--- src/rtl/sys_ctrl_param.sv ---
// sys_ctrl_param: system controller between the UART RX/TX and the register file/ALU.
//
// Parses command frames arriving one byte per RX_D_VLD strobe:
//   0xAA addr data    register write
//   0xBB addr         register read, read byte is returned over UART TX
//   0xCC A B fun      write A to reg 0 and B to reg 1, then run the ALU
//   0xDD fun          run the ALU on the current operands
// Results (one read byte or ALU_BYTES ALU bytes) are held in a result buffer
// and drained to the transmitter LSB byte first, in parallel with parsing.
//
// Ports:
//   CLK, RST                   clock, synchronous active-low reset
//   RX_P_Data, RX_D_VLD        received byte and its one-cycle strobe
//   ALU_OUT, ALU_OUT_VLD       ALU result and its valid
//   RdData, RdData_VLD         register-file read data and its valid
//   Busy                       UART transmitter busy
//   ALU_EN, ALU_FUN, CLK_EN    ALU start pulse, function, clock-gate enable
//   Address, WrEn, RdEn, WrData  register-file access
//   TX_P_Data, TX_D_VLD        byte to transmit and its one-cycle strobe
//   CLK_div_en                 UART clock-divider enable (1 once out of reset)
//   Frame_Err                  one-cycle pulse on a rejected byte or frame
//   dbg_state_o                current FSM state
//
// Handshake semantics: there is no ready/backpressure on any interface.
// RX_D_VLD, WrEn, RdEn, ALU_EN and TX_D_VLD are single-cycle strobes that
// qualify their data in the same cycle. RdData_VLD / ALU_OUT_VLD are sampled
// only while a read / ALU operation is outstanding. A transmitted byte is
// considered consumed once Busy has been seen high and then low again.
//
// Optional build macro SYS_CTRL_TIMEOUT_EN: abandons a partial frame after
// TIMEOUT_CYC cycles of RX silence.

module sys_ctrl_param #(
  parameter int DATA_W      = 8,
  parameter int ADDR_W      = 4,
  parameter int FUN_W       = 4,
  parameter int ALU_BYTES   = 2,
  parameter int TIMEOUT_CYC = 1024
) (
  input  logic                        CLK,
  input  logic                        RST,
  input  logic [DATA_W-1:0]           RX_P_Data,
  input  logic                        RX_D_VLD,
  input  logic [ALU_BYTES*DATA_W-1:0] ALU_OUT,
  input  logic                        ALU_OUT_VLD,
  input  logic [DATA_W-1:0]           RdData,
  input  logic                        RdData_VLD,
  input  logic                        Busy,
  output logic                        ALU_EN,
  output logic [FUN_W-1:0]            ALU_FUN,
  output logic                        CLK_EN,
  output logic [ADDR_W-1:0]           Address,
  output logic                        WrEn,
  output logic                        RdEn,
  output logic [DATA_W-1:0]           WrData,
  output logic [DATA_W-1:0]           TX_P_Data,
  output logic                        TX_D_VLD,
  output logic                        CLK_div_en,
  output logic                        Frame_Err,
  output logic [3:0]                  dbg_state_o
);

  localparam int RES_W = ALU_BYTES * DATA_W;
  localparam int CNT_W = 4;

  localparam logic [DATA_W-1:0] CMD_WR  = DATA_W'(8'hAA);
  localparam logic [DATA_W-1:0] CMD_RD  = DATA_W'(8'hBB);
  localparam logic [DATA_W-1:0] CMD_ALU = DATA_W'(8'hCC);
  localparam logic [DATA_W-1:0] CMD_NOP = DATA_W'(8'hDD);

  typedef enum logic [3:0] {
    IDLE      = 4'd0,
    WR_ADDR   = 4'd1,
    WR_DATA   = 4'd2,
    RD_ADDR   = 4'd3,
    RD_WAIT   = 4'd4,
    OP_A      = 4'd5,
    OP_B      = 4'd6,
    ALU_FUN_S = 4'd7,
    ALU_WAIT  = 4'd8,
    STALL     = 4'd9
  } state_t;

  state_t              state_q, state_d;
  logic                pend_rd_q, pend_rd_d;   // operation parked in STALL: 1 read, 0 ALU
  logic                alu_en_q, alu_en_d;
  logic [FUN_W-1:0]    alu_fun_q, alu_fun_d;
  logic                clk_en_q, clk_en_d;
  logic [ADDR_W-1:0]   addr_q, addr_d;
  logic                wr_en_q, wr_en_d;
  logic                rd_en_q, rd_en_d;
  logic [DATA_W-1:0]   wr_data_q, wr_data_d;
  logic [DATA_W-1:0]   tx_data_q, tx_data_d;
  logic                tx_vld_q, tx_vld_d;
  logic                div_en_q, div_en_d;
  logic                ferr_q, ferr_d;
  logic [RES_W-1:0]    res_q, res_d;           // result buffer, next byte in the LSBs
  logic [CNT_W-1:0]    cnt_q, cnt_d;           // bytes left in the buffer
  logic                infl_q, infl_d;         // a byte has been handed to TX
  logic                seen_q, seen_d;         // Busy went high for the in-flight byte
  logic                load_rd, load_alu;

`ifdef SYS_CTRL_TIMEOUT_EN
  localparam int TO_W = $clog2(TIMEOUT_CYC + 1);
  logic [TO_W-1:0] to_cnt_q, to_cnt_d;
  logic            in_frame;
`endif

  always_comb begin
    state_d   = state_q;
    pend_rd_d = pend_rd_q;
    alu_en_d  = 1'b0;
    alu_fun_d = alu_fun_q;
    clk_en_d  = clk_en_q;
    addr_d    = addr_q;
    wr_en_d   = 1'b0;
    rd_en_d   = 1'b0;
    wr_data_d = wr_data_q;
    tx_data_d = tx_data_q;
    tx_vld_d  = 1'b0;
    div_en_d  = 1'b1;
    ferr_d    = 1'b0;
    res_d     = res_q;
    cnt_d     = cnt_q;
    infl_d    = infl_q;
    seen_d    = seen_q;
    load_rd   = 1'b0;
    load_alu  = 1'b0;

    unique case (state_q)
      IDLE: begin
        if (RX_D_VLD) begin
          if (RX_P_Data == CMD_WR)       state_d = WR_ADDR;
          else if (RX_P_Data == CMD_RD)  state_d = RD_ADDR;
          else if (RX_P_Data == CMD_ALU) state_d = OP_A;
          else if (RX_P_Data == CMD_NOP) state_d = ALU_FUN_S;
          else                           ferr_d  = 1'b1;
        end
      end
      WR_ADDR: begin
        if (RX_D_VLD) begin
          addr_d  = RX_P_Data[ADDR_W-1:0];
          state_d = WR_DATA;
        end
      end
      WR_DATA: begin
        if (RX_D_VLD) begin
          wr_en_d   = 1'b1;
          wr_data_d = RX_P_Data;
          state_d   = IDLE;
        end
      end
      RD_ADDR: begin
        if (RX_D_VLD) begin
          addr_d = RX_P_Data[ADDR_W-1:0];
          // An undrained result would be overwritten by the read data.
          if (cnt_q != '0) begin
            pend_rd_d = 1'b1;
            state_d   = STALL;
          end else begin
            rd_en_d = 1'b1;
            state_d = RD_WAIT;
          end
        end
      end
      RD_WAIT: begin
        if (RX_D_VLD) ferr_d = 1'b1;
        if (RdData_VLD) begin
          load_rd = 1'b1;
          state_d = IDLE;
        end
      end
      OP_A: begin
        if (RX_D_VLD) begin
          wr_en_d   = 1'b1;
          addr_d    = ADDR_W'(0);
          wr_data_d = RX_P_Data;
          state_d   = OP_B;
        end
      end
      OP_B: begin
        if (RX_D_VLD) begin
          wr_en_d   = 1'b1;
          addr_d    = ADDR_W'(1);
          wr_data_d = RX_P_Data;
          state_d   = ALU_FUN_S;
        end
      end
      ALU_FUN_S: begin
        if (RX_D_VLD) begin
          alu_fun_d = RX_P_Data[FUN_W-1:0];
          if (cnt_q != '0) begin
            pend_rd_d = 1'b0;
            state_d   = STALL;
          end else begin
            alu_en_d = 1'b1;
            clk_en_d = 1'b1;
            state_d  = ALU_WAIT;
          end
        end
      end
      ALU_WAIT: begin
        if (RX_D_VLD) ferr_d = 1'b1;
        // CLK_EN drops the cycle after the result is taken.
        if (ALU_OUT_VLD) begin
          load_alu = 1'b1;
          clk_en_d = 1'b0;
          state_d  = IDLE;
        end
      end
      STALL: begin
        if (RX_D_VLD) ferr_d = 1'b1;
        if (cnt_q == '0) begin
          if (pend_rd_q) begin
            rd_en_d = 1'b1;
            state_d = RD_WAIT;
          end else begin
            alu_en_d = 1'b1;
            clk_en_d = 1'b1;
            state_d  = ALU_WAIT;
          end
        end
      end
      default: state_d = IDLE;
    endcase

`ifdef SYS_CTRL_TIMEOUT_EN
    in_frame = (state_q == WR_ADDR) || (state_q == WR_DATA) || (state_q == RD_ADDR) ||
               (state_q == OP_A) || (state_q == OP_B) || (state_q == ALU_FUN_S);
    to_cnt_d = '0;
    if (in_frame && !RX_D_VLD) begin
      if (to_cnt_q == TO_W'(TIMEOUT_CYC - 1)) begin
        // No byte arrived this cycle, so no strobe was scheduled above.
        state_d = IDLE;
        ferr_d  = 1'b1;
      end else begin
        to_cnt_d = to_cnt_q + TO_W'(1);
      end
    end
`endif

    // TX drain. A load only happens while the buffer is empty, and it takes
    // priority over the final Busy fall of a previous result.
    if (load_rd || load_alu) begin
      res_d  = '0;
      if (load_rd) begin
        res_d[DATA_W-1:0] = RdData;
        cnt_d             = CNT_W'(1);
      end else begin
        res_d = ALU_OUT;
        cnt_d = CNT_W'(ALU_BYTES);
      end
      infl_d = 1'b0;
      seen_d = 1'b0;
    end else if (infl_q) begin
      if (Busy) seen_d = 1'b1;
      if (seen_q && !Busy) begin
        infl_d = 1'b0;
        seen_d = 1'b0;
        res_d  = res_q >> DATA_W;
        cnt_d  = cnt_q - CNT_W'(1);
      end
    end else if (cnt_q != '0 && !Busy) begin
      tx_vld_d  = 1'b1;
      tx_data_d = res_q[DATA_W-1:0];
      infl_d    = 1'b1;
      seen_d    = 1'b0;
    end
  end

  always_ff @(posedge CLK) begin
    if (!RST) begin
      state_q   <= IDLE;
      pend_rd_q <= 1'b0;
      alu_en_q  <= 1'b0;
      alu_fun_q <= '0;
      clk_en_q  <= 1'b0;
      addr_q    <= '0;
      wr_en_q   <= 1'b0;
      rd_en_q   <= 1'b0;
      wr_data_q <= '0;
      tx_data_q <= '0;
      tx_vld_q  <= 1'b0;
      div_en_q  <= 1'b0;
      ferr_q    <= 1'b0;
      res_q     <= '0;
      cnt_q     <= '0;
      infl_q    <= 1'b0;
      seen_q    <= 1'b0;
`ifdef SYS_CTRL_TIMEOUT_EN
      to_cnt_q  <= '0;
`endif
    end else begin
      state_q   <= state_d;
      pend_rd_q <= pend_rd_d;
      alu_en_q  <= alu_en_d;
      alu_fun_q <= alu_fun_d;
      clk_en_q  <= clk_en_d;
      addr_q    <= addr_d;
      wr_en_q   <= wr_en_d;
      rd_en_q   <= rd_en_d;
      wr_data_q <= wr_data_d;
      tx_data_q <= tx_data_d;
      tx_vld_q  <= tx_vld_d;
      div_en_q  <= div_en_d;
      ferr_q    <= ferr_d;
      res_q     <= res_d;
      cnt_q     <= cnt_d;
      infl_q    <= infl_d;
      seen_q    <= seen_d;
`ifdef SYS_CTRL_TIMEOUT_EN
      to_cnt_q  <= to_cnt_d;
`endif
    end
  end

  assign ALU_EN      = alu_en_q;
  assign ALU_FUN     = alu_fun_q;
  assign CLK_EN      = clk_en_q;
  assign Address     = addr_q;
  assign WrEn        = wr_en_q;
  assign RdEn        = rd_en_q;
  assign WrData      = wr_data_q;
  assign TX_P_Data   = tx_data_q;
  assign TX_D_VLD    = tx_vld_q;
  assign CLK_div_en  = div_en_q;
  assign Frame_Err   = ferr_q;
  assign dbg_state_o = state_q;

endmodule
--- config.mk ---
export PLATFORM = asap7
export DESIGN_NAME = sys_ctrl_param
export DESIGN_NICKNAME = d
export VERILOG_FILES = /design/src/rtl/sys_ctrl_param.sv
export SDC_FILE = /design/constraint.sdc
export NUM_CORES = 1
export LEC_CHECK = 0
export BUFFER_PORTS_ARGS = -buffer_cell BUFx2_ASAP7_75t_R
export CORE_MARGIN = 0.5
export CORE_UTILIZATION = 50
export CORNER = TC
export DETAILED_ROUTE_END_ITERATION = 10
export PLACE_DENSITY = 0.75
export SLEW_MARGIN = 20
export SYNTH_ARGS = -nofsm -noshare
export SYNTH_HDL_FRONTEND = slang
export SYNTH_SLANG_ARGS = --single-unit
export TNS_END_PERCENT = 50
--- constraint.sdc ---
# times in ps, capacitances in fF
create_clock -name CLK -period 250 [get_ports CLK]
set_input_delay 75 -clock CLK [delete_from_list [all_inputs] [get_ports CLK]]
set_output_delay 75 -clock CLK [all_outputs]
set_load 5 [all_outputs]
## Word-level counts from Yosys, hierarchy flattened

Index checks and enable logic that the tools add are counted.
W data, S select, Z words.

- Add/sub/neg operators: 1
- Multiply operators: 0
- Div/mod/pow operators: 0
- $lt $le $gt $ge: 0
- Eq/ne operators: 30
- Shift operators: 0
- Mux-type cells: 68
- Bitwise operators: 3
- Reductions and logical operators: 28

Operators by type and width:

| kind | number |
|---|---|
| $mux W4 | 21 |
| $mux W16 | 3 |
| $pmux W4 S10 | 1 |
| $mux W1 | 34 |
| $eq A8 B8 Y1 const B | 4 |
| $ne A2 B2 Y1 const B | 14 |
| $eq A4 B3 Y1 const B | 4 |
| $mux W8 | 2 |
| $pmux W4 S3 | 1 |
| $reduce_and A11 Y1 | 1 |
| $reduce_and A2 Y1 | 5 |
| $reduce_or A3 Y1 | 3 |
| $eq A4 B2 Y1 const B | 2 |
| $eq A4 B4 Y1 const B | 2 |
| $logic_not A4 Y1 | 2 |
| $pmux W1 S2 | 4 |
| $reduce_bool A2 Y1 | 4 |
| $reduce_and A6 Y1 | 1 |
| $reduce_bool A3 Y1 | 2 |
| $ne A5 B5 Y1 const B | 1 |
| $reduce_and A5 Y1 | 1 |
| $eq A4 B1 Y1 const B | 1 |
| $reduce_and A4 Y1 | 1 |
| $reduce_bool A4 Y1 | 1 |
| other kinds (11) | 15 |

- Register bits after elaboration: 58
- Bits in latches: 0
- RAM bits: 0
- Memory bits (read-only): 0
- Input bits: 38
- Output and inout bits: 35
- Word-level logic and storage cells: 147
- Memories: 0

## Logic depth before layout (Yosys ltp)

Gate-level depths: netlist of run 1.

- Word-level depth: 7
- Mapped depth: 9
- Gate-level depth less buffers: 6

## Worst setup path after synthesis of run 1

OpenSTA, ideal clock, no wires.

- Path kind: flip-flop to flip-flop
- From: register state_q[3], in the netlist dbg_state_o[3]
- To: register res_q[10]
- Setup time: 17.2 ps
- Arrival: 252.9 ps
- Data required time: 232.8 ps
- Slack: -20.1 ps
- Cell stages (with the launch flop): 8
- Buffers on the path: 3
- Period minus slack after synthesis: 270.1 ps
- Cells stage by stage: DFFHQNx1 -> INVx4 -> AND4x1 -> BUFx3 -> BUFx12f -> BUFx2 -> AO32x1 -> AND2x2

- Cells in the longest elaborated chain, start to end: 5
- Elaborated cells on any way between the ends: 10
- Those cells by class: eq/ne (2); mux (4); reduce/logical (4)

RTL lines:

| what | line | RTL |
|---|---|---|
| start: declaration | 84 | `state_t state_q, state_d;` |
| start signal: assignment | 294 | `state_q <= state_d;` |
| $eq A4 B3 Y1 / $eq A4 B4 Y1 (equally long branches) | 130 | `unique case (state_q)` |
| $mux W1 | 130 |  |
| $logic_or A1 B1 Y1 | 244 | `if (load_rd \|\| load_alu) begin` |
| $reduce_bool A2 Y1 (no line) | - |  |
| $reduce_and A2 Y1 (no line) | - |  |
| end signal: assignment | 307 | `res_q <= res_d;` |
| end: declaration | 97 | `logic [RES_W-1:0] res_q, res_d;` |

Several ways; a longest one is shown, not always the timed one.
A chain may end at the register's enable or synchronous reset.

## Worst setup path after layout of run 1

- From: register state_q[3], in the netlist dbg_state_o[3]
- To: register res_q[7]

The elaborated chain is that of the path after synthesis.

==> impl_results.html, run 1 <==
<table>
<tr><th>Metric</th><th>Value</th></tr>
<tr><th colspan="2">Cells and area</th></tr>
<tr><td>Final cell area excluding filler cells</td><td>60.4 sq um</td></tr>
<tr><td>Most common cell after layout, fill and taps aside</td><td>BUFx2</td></tr>
<tr><td>Area growth from synthesis to final layout</td><td>37.1%</td></tr>
<tr><td>Commonest cells after routing, fill and taps aside</td><td>72 x BUFx2, 57 x DFFHQNx1, 53 x INVx1, 46 x BUFx3, 36 x OA211x2</td></tr>
<tr><td>Final Net Count</td><td>527</td></tr>
<tr><td>Core Util, Final</td><td>0.705</td></tr>
<tr><td>Area of combinational cells with multiple inputs</td><td>23.4 sq um</td></tr>
<tr><td>Area of all sequential standard cells</td><td>16.9 sq um</td></tr>
<tr><td>Count of inserted antenna diode cells</td><td>0</td></tr>
<tr><td>Fill count</td><td>419</td></tr>
<tr><td>Share of cells above drive strength 1</td><td>0.552</td></tr>
<tr><td>Count of non-filler cells in the finished layout</td><td>561</td></tr>
<tr><th colspan="2">Clock tree</th></tr>
<tr><td>Clock buffers created by TritonCTS</td><td>9</td></tr>
<tr><td>Clock-pin slew on the worst setup and hold paths</td><td>32 ps</td></tr>
<tr><td>Worst-Skew Late Latency</td><td>63 ps</td></tr>
<tr><td>Cts hold-fix bufs</td><td>0</td></tr>
<tr><td>Clock tree from TritonCTS</td><td>built</td></tr>
<tr><td>Clock sinks</td><td>58</td></tr>
<tr><td>Root buf cell</td><td>BUFx2</td></tr>
<tr><td>Number of levels the H-tree was split into</td><td>3</td></tr>
<tr><td>CTS max path bufs</td><td>2</td></tr>
<tr><th colspan="2">Critical path</th></tr>
<tr><td>Setup slack, reg-to-reg</td><td>-22 ps</td></tr>
<tr><td>CP max stage cell</td><td>DFFHQNx1</td></tr>
<tr><td>Crit path arrival time</td><td>332 ps</td></tr>
<tr><td>Critical path startpoint category</td><td>register</td></tr>
<tr><td>Peak fanout along the critical path</td><td>6</td></tr>
<tr><td>Library cell appearing most often on the critical path</td><td>BUFx6f</td></tr>
<tr><td>Series of cell instances along the critical path</td><td>INVx4 &gt; BUFx6f &gt; AND4x2 &gt; BUFx6f &gt; NOR2x1 &gt; OR3x1 &gt; OA21x2 &gt; OA211x2</td></tr>
<tr><td>Critical path class</td><td>reg -&gt; reg</td></tr>
<tr><td>Biggest cell delay along the critical path</td><td>69 ps</td></tr>
<tr><td>Dominant delay contributor by cell family on the critical path</td><td>simple AND/OR/NAND/NOR gates</td></tr>
<tr><td>Worst Path Required</td><td>310 ps</td></tr>
<tr><td>Nature of the critical path endpoint</td><td>register</td></tr>
<tr><td>Crit path buffers/inverters</td><td>3</td></tr>
<tr><th colspan="2">Power and ir drop</th></tr>
<tr><td>Power per Cell Area</td><td>21400 nW/um^2</td></tr>
<tr><td>Worst vdd rail ir drop</td><td>6010 uV</td></tr>
<tr><td>Leak pwr</td><td>71.1 nW</td></tr>
<tr><th colspan="2">Run status</th></tr>
<tr><td>Failing checks</td><td>negative setup slack</td></tr>
<tr><td>Outcome</td><td>complete, but fails checks</td></tr>
<tr><th colspan="2">Global routing</th></tr>
<tr><td>Maximum number of pins on one net before global-route repair</td><td>21</td></tr>
<tr><td>Total grt overflow</td><td>0</td></tr>
<tr><td>Global-route usage over all layers</td><td>0.105</td></tr>
<tr><td>First-pass GRT wire length</td><td>1480 um</td></tr>
<tr><td>Via count of the first global-routing pass</td><td>3434</td></tr>
<tr><th colspan="2">Route</th></tr>
<tr><td>Amount of wire on M3 after detailed routing</td><td>454 um</td></tr>
<tr><td>Sum of routed wire length over all layers</td><td>931 um</td></tr>
<tr><td>DRC violation count after routing</td><td>0</td></tr>
<tr><td>Post-DRT Antenna Nets</td><td>0</td></tr>
<tr><td>DR vias/cell</td><td>6.54</td></tr>
<tr><td>Post-DR wirelength/cell</td><td>1.66 um</td></tr>
<tr><td>Number of detailed-route iterations in the first pass</td><td>4</td></tr>
<tr><td>Total length of routed M4 wires</td><td>74 um</td></tr>
<tr><td>Iter 0 DRT Violations</td><td>110</td></tr>
<tr><td>Wire length on M2</td><td>368 um</td></tr>
<tr><td>Vias after detailed routing</td><td>3670</td></tr>
<tr><th colspan="2">STA</th></tr>
<tr><td>Final setup violation count</td><td>45</td></tr>
<tr><td>Worst-margin pin slew</td><td>71.7 ps</td></tr>
<tr><td>Final Critical Period</td><td>272 ps</td></tr>
<tr><td>Final hold violation count</td><td>0</td></tr>
<tr><td>Headroom to the max-slew limit</td><td>0.776</td></tr>
<tr><td>Top achievable clock speed</td><td>3680 MHz</td></tr>
<tr><td>Worst clock skew</td><td>5.68 ps</td></tr>
<tr><td>Final Cycle Share</td><td>1.09</td></tr>
<tr><td>Count of final max-slew check failures</td><td>0</td></tr>
<tr><td>Worst Slack Setup Final</td><td>-21.8 ps</td></tr>
<tr><td>Unrepaired setup endpoints after global routing</td><td>true</td></tr>
<tr><th colspan="2">Run</th></tr>
<tr><td>Count of maximum capacitance violations</td><td>0</td></tr>
<tr><th colspan="2">Yosys</th></tr>
<tr><td>Post-synthesis register bit count</td><td>58</td></tr>
<tr><td>Cell count after synthesis</td><td>358</td></tr>
<tr><td>Syn. warnings</td><td>1</td></tr>
<tr><td>Net Count, Synth</td><td>396</td></tr>
<tr><td>Synthesized area per cell</td><td>0.123 sq um</td></tr>
<tr><td>Post-synthesis sequential area ratio</td><td>0.384</td></tr>
<tr><td>Netlist Area Pre-Place</td><td>44.1 sq um</td></tr>
<tr><td>Count of different cell masters after synthesis</td><td>37</td></tr>
<tr><th colspan="2">Floorplanning</th></tr>
<tr><td>Number of cell rows</td><td>34</td></tr>
<tr><td>Core box area</td><td>85.8 sq um</td></tr>
<tr><td>Die span in y</td><td>10.4 um</td></tr>
<tr><td>Die area</td><td>108 sq um</td></tr>
<tr><td>Initial Utilization</td><td>0.514</td></tr>
<tr><td>Die W</td><td>10.4 um</td></tr>
<tr><td>Top-level I/O count</td><td>73</td></tr>
<tr><th colspan="2">Placed design</th></tr>
<tr><td>Routability Congestion</td><td>0.622</td></tr>
<tr><td>Post-Place Worst Slack</td><td>-29.4 ps</td></tr>
<tr><td>Detailed placement HPWL</td><td>623 um</td></tr>
<tr><td>Port Buf Inserts</td><td>72</td></tr>
<tr><td>Number of cells in the design after placement</td><td>523</td></tr>
<tr><td>Placed cell areas</td><td>53.6 sq um</td></tr>
<tr><th colspan="2">Min path</th></tr>
<tr><td>Path category of the worst min-delay check</td><td>in -&gt; reg</td></tr>
</table>
==> cell type report <==
| class | count | area share |
|---|---|---|
| clock buffer | 12 | 0.0195 |
| clock inverter | 3 | 0.00410 |
| inverter | 57 | 0.0437 |
| multi-input combinational | 220 | 0.387 |
| sequential | 58 | 0.280 |
| tap | 68 | 0.0328 |
| timing repair buffer | 143 | 0.233 |
==> sequential cells by signal (all words and copies together), names as in the netlist <==
signal / cells
ALU_EN: 1
ALU_FUN: 4
Address: 4
CLK_EN: 1
CLK_div_en: 1
Frame_Err: 1
RdEn: 1
TX_D_VLD: 1
TX_P_Data: 8
WrData: 8
WrEn: 1
cnt_q: 4
dbg_state_o: 4
infl_q: 1
pend_rd_q: 1
res_q: 16
seen_q: 1
==> worst register-to-register path, delay by kind of cell (launching register included) <==
kind                   cells  stage delay, ps
AOI/OAI and AO/OA          2              48
buffers and inverters      3              64
and+or+nand+nor            3              89
DFF                        1              69
==> per-layer routing <==
layer  share of wire  global-route usage
M3              0.49               0.202
M6                 0                   0
M2              0.40               0.239
M5             0.035              0.0375
M4             0.079              0.0321
M7                 0                   0
==> final timing paths <==
path / from / to / cells past startpoint
worst min register to register: infl_q$_SDFF_PP0_ / TX_D_VLD$_SDFF_PP0_ / 2
worst min-delay path: RX_P_Data[7] / WrData[7]$_SDFFE_PN0P_ / 2
worst max-delay path: dbg_state_o[3]$_SDFFE_PN0P_ / res_q[7]$_SDFFE_PN0P_ / 8
worst max register to register: dbg_state_o[3]$_SDFFE_PN0P_ / res_q[7]$_SDFFE_PN0P_ / 8
==> where the power goes <==
group | switching [W] | leakage, nW | total, W | internal, W
clock | 0.000104 | 1.65 | 0.000186 | 0.0000822
sequential | 0.0000322 | 12.8 | 0.000393 | 0.000361
combinational | 0.000326 | 56.7 | 0.000712 | 0.000386
total | 0.000462 | 71.1 | 0.00129 | 0.000829
==> stage by stage <==
| stage | power, W | TNS, ps | hold WS, ps |
|---|---|---|---|
| floorplan | 0.000842 | -377 | 62.7 |
| global placement | 0.000960 | -526 | 73.7 |
| detailed placement | 0.000963 | -553 | 73.7 |
| CTS | 0.00124 | -434 | 39.6 |
| global route | 0.00133 | -828 | 34.7 |
| finish | 0.00129 | -527 | 41.3 |
==> cell families (layout without fill, tap and decap cells) <==
logic type             count (synthesis)  in the layout  synth area share
flip-flops                            58             58             0.384
AND/OR/NAND/NOR                      131            132             0.270
AO/OA/AOI/OAI                         84             84             0.216
XOR/XNOR                               4              4            0.0146
buffers and inverters                 81            215             0.116
==> synthesized netlist by cell type, drive strengths merged <==
cell type,instances,share of area
OA211,36,0.095
OAI21,4,0.011
NOR3,1,0.0036
DFFHQN,58,0.38
AO31,1,0.0053
OR3,16,0.032
BUF,24,0.057
XNOR2,2,0.0073
AOI21,2,0.0053
AOI22,1,0.0033
XOR2,2,0.0073
OA21,14,0.032
OA31,1,0.0050
AND2,29,0.058
NAND2,34,0.067
AO22,2,0.0063
OR2,6,0.012
AO21,14,0.028
INV,57,0.060
OR4,3,0.0069
AND4,7,0.017
NAND3,1,0.0066
AO32,9,0.024
AND3,17,0.034
NOR2,17,0.034
==> repair_timing <==
action	in CTS	in global routing
cloned	5	2
endpoints found under the hold margin	0	0
endpoints found under the setup margin	42	60
pin swaps	16	39
setup buffers	14	6
resized for setup	45	35
Note: power is estimated with default switching activity, not from simulation.
==> run 2: changes to the inputs <==
- ABC_AREA: not set -> 1
- CORE_UTILIZATION: 50 -> 51
==> impl_results.html, run 2 <==
<table>
<tr><th>Metric</th><th>Value</th></tr>
<tr><th colspan="2">Clock tree</th></tr>
<tr><td>CTS max path bufs</td><td>2 (unchanged)</td></tr>
<tr><td>Root buf cell</td><td>BUFx2</td></tr>
<tr><td>Cts hold-fix bufs</td><td>0 (unchanged)</td></tr>
<tr><td>Clock buffers created by TritonCTS</td><td>9 (unchanged)</td></tr>
<tr><td>Worst-Skew Late Latency</td><td>61 ps (about the same)</td></tr>
<tr><td>Clock tree from TritonCTS</td><td>built</td></tr>
<tr><td>Clock sinks</td><td>58 (unchanged)</td></tr>
<tr><td>Number of levels the H-tree was split into</td><td>3 (unchanged)</td></tr>
<tr><td>Clock-pin slew on the worst setup and hold paths</td><td>32 ps (about the same)</td></tr>
<tr><th colspan="2">Critical path</th></tr>
<tr><td>Worst Path Required</td><td>298 ps (-12 ps)</td></tr>
<tr><td>Critical Path Stages</td><td>10 (+2)</td></tr>
<tr><td>Dominant delay contributor by cell family on the critical path</td><td>simple AND/OR/NAND/NOR gates</td></tr>
<tr><td>Library cell appearing most often on the critical path</td><td>NAND2x2</td></tr>
<tr><td>Worst r2r src</td><td>dbg_state_o[1]$_SDFFE_PN0P_</td></tr>
<tr><td>Count of cells along the worst register-to-register path</td><td>10 (+2)</td></tr>
<tr><td>Critical path class</td><td>reg -&gt; reg</td></tr>
<tr><td>Critical path startpoint category</td><td>register</td></tr>
<tr><td>Nature of the critical path endpoint</td><td>register</td></tr>
<tr><td>Series of cell instances along the critical path</td><td>BUFx3 &gt; NAND2x2 &gt; INVx2 &gt; NAND2x2 &gt; NOR2x2 &gt; NOR2x2 &gt; NAND2x2 &gt; BUFx6f &gt; NOR2x1 &gt; OA21x2</td></tr>
<tr><td>Crit path arrival time</td><td>318 ps (-13 ps)</td></tr>
<tr><td>Peak fanout along the critical path</td><td>8 (+2)</td></tr>
<tr><td>Setup slack, reg-to-reg</td><td>-20 ps (+2 ps)</td></tr>
<tr><td>Reg-to-Reg End</td><td>res_q[10]$_SDFFE_PN0P_</td></tr>
<tr><td>Crit path buffers/inverters</td><td>3 (unchanged)</td></tr>
<tr><td>CP max stage cell</td><td>DFFHQNx1</td></tr>
<tr><td>Biggest cell delay along the critical path</td><td>62 ps (-7 ps)</td></tr>
<tr><th colspan="2">Yosys</th></tr>
<tr><td>Cell count after synthesis</td><td>398 (+11%)</td></tr>
<tr><td>Proportion of register bits with asynchronous set or reset after synthesis</td><td>0 (unchanged)</td></tr>
<tr><td>Yosys top cell area share</td><td>0.347 (-0.0370)</td></tr>
<tr><td>Post-synthesis sequential area ratio</td><td>0.347 (-0.0370)</td></tr>
<tr><td>Netlist Area Pre-Place</td><td>48.8 sq um (+11%)</td></tr>
<tr><td>Syn. warnings</td><td>1 (unchanged)</td></tr>
<tr><td>Post-synthesis register bit count</td><td>58 (unchanged)</td></tr>
<tr><td>Synthesized area per cell</td><td>0.123 sq um (-0.44%)</td></tr>
<tr><td>Area contributors post-synth</td><td>DFFHQNx1 35%, NAND2x1 8.8%, OA21x2 7.7%, AOI21x1 7.4%, NOR2x1 7.2%</td></tr>
<tr><td>Net Count, Synth</td><td>436 (+10%)</td></tr>
<tr><td>Most instantiated flip-flop cell in the synthesis netlist</td><td>DFFHQNx1</td></tr>
<tr><td>Most instantiated library cell after synthesis</td><td>DFFHQNx1</td></tr>
<tr><td>Most frequent cells after synthesis</td><td>58 x DFFHQNx1, 56 x INVx1, 49 x NAND2x1, 40 x NOR2x1, 37 x OA21x2</td></tr>
<tr><td>Yosys top cell by area</td><td>DFFHQNx1</td></tr>
<tr><td>Count of different cell masters after synthesis</td><td>33 (-11%)</td></tr>
<tr><th colspan="2">Cells and area</th></tr>
<tr><td>Top reg by flops</td><td>res_q</td></tr>
<tr><td>Share of cells above drive strength 1</td><td>0.514 (-0.0379)</td></tr>
<tr><td>Count of non-filler cells in the finished layout</td><td>613 (+9.3%)</td></tr>
<tr><td>Largest register FFs</td><td>16 (unchanged)</td></tr>
<tr><td>Core Util, Final</td><td>0.691 (-0.0133)</td></tr>
<tr><td>Final Net Count</td><td>574 (+8.9%)</td></tr>
<tr><td>Most common cell after layout, fill and taps aside</td><td>BUFx2</td></tr>
<tr><td>Count of inserted antenna diode cells</td><td>0 (unchanged)</td></tr>
<tr><td>Fill count</td><td>463 (+11%)</td></tr>
<tr><td>Area growth from synthesis to final layout</td><td>33.9%</td></tr>
<tr><td>Commonest cells after routing, fill and taps aside</td><td>78 x BUFx2, 57 x DFFHQNx1, 55 x INVx1, 46 x NAND2x1, 45 x BUFx3</td></tr>
<tr><th colspan="2">Power and ir drop</th></tr>
<tr><td>Net switching fraction of the power</td><td>0.357 (-0.000724)</td></tr>
<tr><td>Power per Cell Area</td><td>14500 nW/um^2 (-32%)</td></tr>
<tr><td>Psw</td><td>0.000339 W (-27%)</td></tr>
<tr><td>Relative contribution of combinational cells to total power</td><td>0.448 (-0.104)</td></tr>
<tr><td>Power consumption</td><td>0.000949 W (-27%)</td></tr>
<tr><td>Worst vdd rail ir drop</td><td>4530 uV (-25%)</td></tr>
<tr><td>Clock share of power</td><td>0.205 (+0.061)</td></tr>
<tr><td>Total internal power</td><td>0.000610 W (-26%)</td></tr>
<tr><td>Sequential Power Share</td><td>0.347 (+0.043)</td></tr>
<tr><td>Leak pwr</td><td>74.1 nW (+4.1%)</td></tr>
<tr><th colspan="2">Route</th></tr>
<tr><td>DRC violation count after routing</td><td>0 (unchanged)</td></tr>
<tr><td>Sum of routed wire length over all layers</td><td>908 um (-2.5%)</td></tr>
<tr><td>DR vias/cell</td><td>6.00 (-8.4%)</td></tr>
<tr><td>Post-DR wirelength/cell</td><td>1.48 um (-11%)</td></tr>
<tr><td>Total length of routed M4 wires</td><td>74 um (unchanged)</td></tr>
<tr><td>Post-DRT Antenna Nets</td><td>0 (unchanged)</td></tr>
<tr><td>Amount of wire on M3 after detailed routing</td><td>446 um (-1.8%)</td></tr>
<tr><td>Vias after detailed routing</td><td>3675 (+0.14%)</td></tr>
<tr><td>Iter 0 DRT Violations</td><td>44 (-60%)</td></tr>
<tr><td>Wire length on M2</td><td>365 um (-0.82%)</td></tr>
<tr><td>Number of detailed-route iterations in the first pass</td><td>2 (-2)</td></tr>
<tr><th colspan="2">STA</th></tr>
<tr><td>Final setup violation count</td><td>35 (-22%)</td></tr>
<tr><td>Final Cycle Share</td><td>1.08 (-0.00765)</td></tr>
<tr><td>Worst-margin pin slew</td><td>50.8 ps (-20.9 ps)</td></tr>
<tr><td>Worst Slack Setup Final</td><td>-19.9 ps (+1.91 ps)</td></tr>
<tr><td>Count of final max-slew check failures</td><td>0 (unchanged)</td></tr>
<tr><td>Final hold violation count</td><td>0 (unchanged)</td></tr>
<tr><td>Worst clock skew</td><td>6.97 ps (+1.28 ps)</td></tr>
<tr><td>Final Critical Period</td><td>270 ps (-1.91 ps)</td></tr>
<tr><td>Headroom to the max-slew limit</td><td>0.841 (+0.0654)</td></tr>
<tr><td>Unrepaired setup endpoints after global routing</td><td>true</td></tr>
<tr><td>Top achievable clock speed</td><td>3700 MHz (+0.71%)</td></tr>
<tr><td>Setup tns final</td><td>-428 ps (+98.3 ps)</td></tr>
<tr><th colspan="2">Min path</th></tr>
<tr><td>Min-Delay Startpoint</td><td>RST</td></tr>
<tr><td>Hold Path Depth</td><td>3 (+1)</td></tr>
<tr><td>Worst hold endpoint</td><td>dbg_state_o[0]$_SDFFE_PN0P_</td></tr>
<tr><td>Path category of the worst min-delay check</td><td>in -&gt; reg</td></tr>
<tr><th colspan="2">Global routing</th></tr>
<tr><td>First-pass GRT wire length</td><td>1500 um (+1.7%)</td></tr>
<tr><td>Global-route usage over all layers</td><td>0.102 (-0.00226)</td></tr>
<tr><td>Via count of the first global-routing pass</td><td>3456 (+0.64%)</td></tr>
<tr><td>Total grt overflow</td><td>0 (unchanged)</td></tr>
<tr><td>Maximum number of pins on one net before global-route repair</td><td>18 (-14%)</td></tr>
<tr><th colspan="2">Placed design</th></tr>
<tr><td>Routability Congestion</td><td>0.505 (-19%)</td></tr>
<tr><td>Port Buf Inserts</td><td>72 (unchanged)</td></tr>
<tr><td>Number of cells in the design after placement</td><td>578 (+11%)</td></tr>
<tr><td>Detailed placement HPWL</td><td>700 um (+12%)</td></tr>
<tr><th colspan="2">Floorplanning</th></tr>
<tr><td>Number of cell rows</td><td>36 (+5.9%)</td></tr>
<tr><td>Top-level I/O count</td><td>73 (unchanged)</td></tr>
<tr><td>Die span in y</td><td>10.8 um (+3.8%)</td></tr>
<tr><td>Die area</td><td>116 sq um (+7.7%)</td></tr>
<tr><td>Initial Utilization</td><td>0.517 (+0.00240)</td></tr>
<tr><td>Core box area</td><td>94.5 sq um (+10%)</td></tr>
<tr><td>Die W</td><td>10.8 um (+3.8%)</td></tr>
<tr><th colspan="2">Run status</th></tr>
<tr><td>Failing checks</td><td>negative setup slack</td></tr>
<tr><td>Outcome</td><td>complete, but fails checks</td></tr>
<tr><th colspan="2">Run</th></tr>
<tr><td>Count of maximum capacitance violations</td><td>0 (unchanged)</td></tr>
</table>
-- run 2: logic make-up after synthesis --
family	count (synthesis)	share of synthesized area
AOI/OAI and AO/OA	102	0.229
DFF	58	0.347
and+or+nand+nor	155	0.318
buffers and inverters	81	0.101
xor gates and xnor gates	2	0.00657
-- run 2: power groups by stage --
stage                     Combinational, W  Clock [W]  Sequential [W]
after floorplan                   0.000260          0        0.000341
after global placement            0.000346          0        0.000344
after detailed placement          0.000350          0        0.000344
after CTS                         0.000403   0.000196        0.000329
after global routing              0.000441   0.000206        0.000331
final                             0.000425   0.000195        0.000329
-- run 2: worst max-delay path by stage --
stage	endpoint	start
CTS	res_q[12]$_SDFFE_PN0P_	dbg_state_o[1]$_SDFFE_PN0P_
detailed placement	res_q[7]$_SDFFE_PN0P_	dbg_state_o[2]$_SDFFE_PN0P_
finish	res_q[10]$_SDFFE_PN0P_	dbg_state_o[1]$_SDFFE_PN0P_
global route	dbg_state_o[3]	dbg_state_o[3]$_SDFFE_PN0P_
global placement	res_q[2]$_SDFFE_PN0P_	dbg_state_o[2]$_SDFFE_PN0P_
floorplan	res_q[6]$_SDFFE_PN0P_	dbg_state_o[3]$_SDFFE_PN0P_
-- run 2: layout make-up --
class	count	area, sq um	area share
flip-flops and latches	58	16.9	0.259
repair buffers	141	13.2	0.202
inverters	65	3.30	0.0504
well taps	72	2.10	0.0321
repair inverters	2	0.131	0.00201
clock buffers	16	1.56	0.0239
multi-input cells	259	28.1	0.430
-- run 2: layer usage --
metal	GRT usage	part of all wire
M2	0.242	0.40
M3	0.201	0.49
M4	0.0300	0.081
M5	0.0273	0.024
M6	0	0
M7	0	0
-- run 2: worst register-to-register path, delay by kind of cell (launching register included) --
kind | cells | stage delay [ps]
AOI/OAI and AO/OA | 1 | 22
buffers and inverters | 3 | 66
DFF | 1 | 62
and+or+nand+nor | 6 | 107
-- run 2: what timing repair did --
action / 4_1_cts / 5_1_grt
endpoints found under the setup margin: 41 / 58
resized for setup: 44 / 14
setup buffers: 12 / 5
gates cloned: 2 / 0
pin swaps: 10 / 7
-- run 2: through the flow --
| stage | hold WS, ps | area, sq um | setup slack (ps) |
|---|---|---|---|
| CTS | 39.9 | 64.1 | -19.2 |
| detailed placement | 53.0 | 59.6 | -15.6 |
| floorplan | 51.3 | 49.0 | -26.2 |
| global placement | 52.9 | 59.6 | -11.9 |
| global route | 36.4 | 65.3 | -26.7 |
| finish | 41.2 | 65.3 | -19.9 |
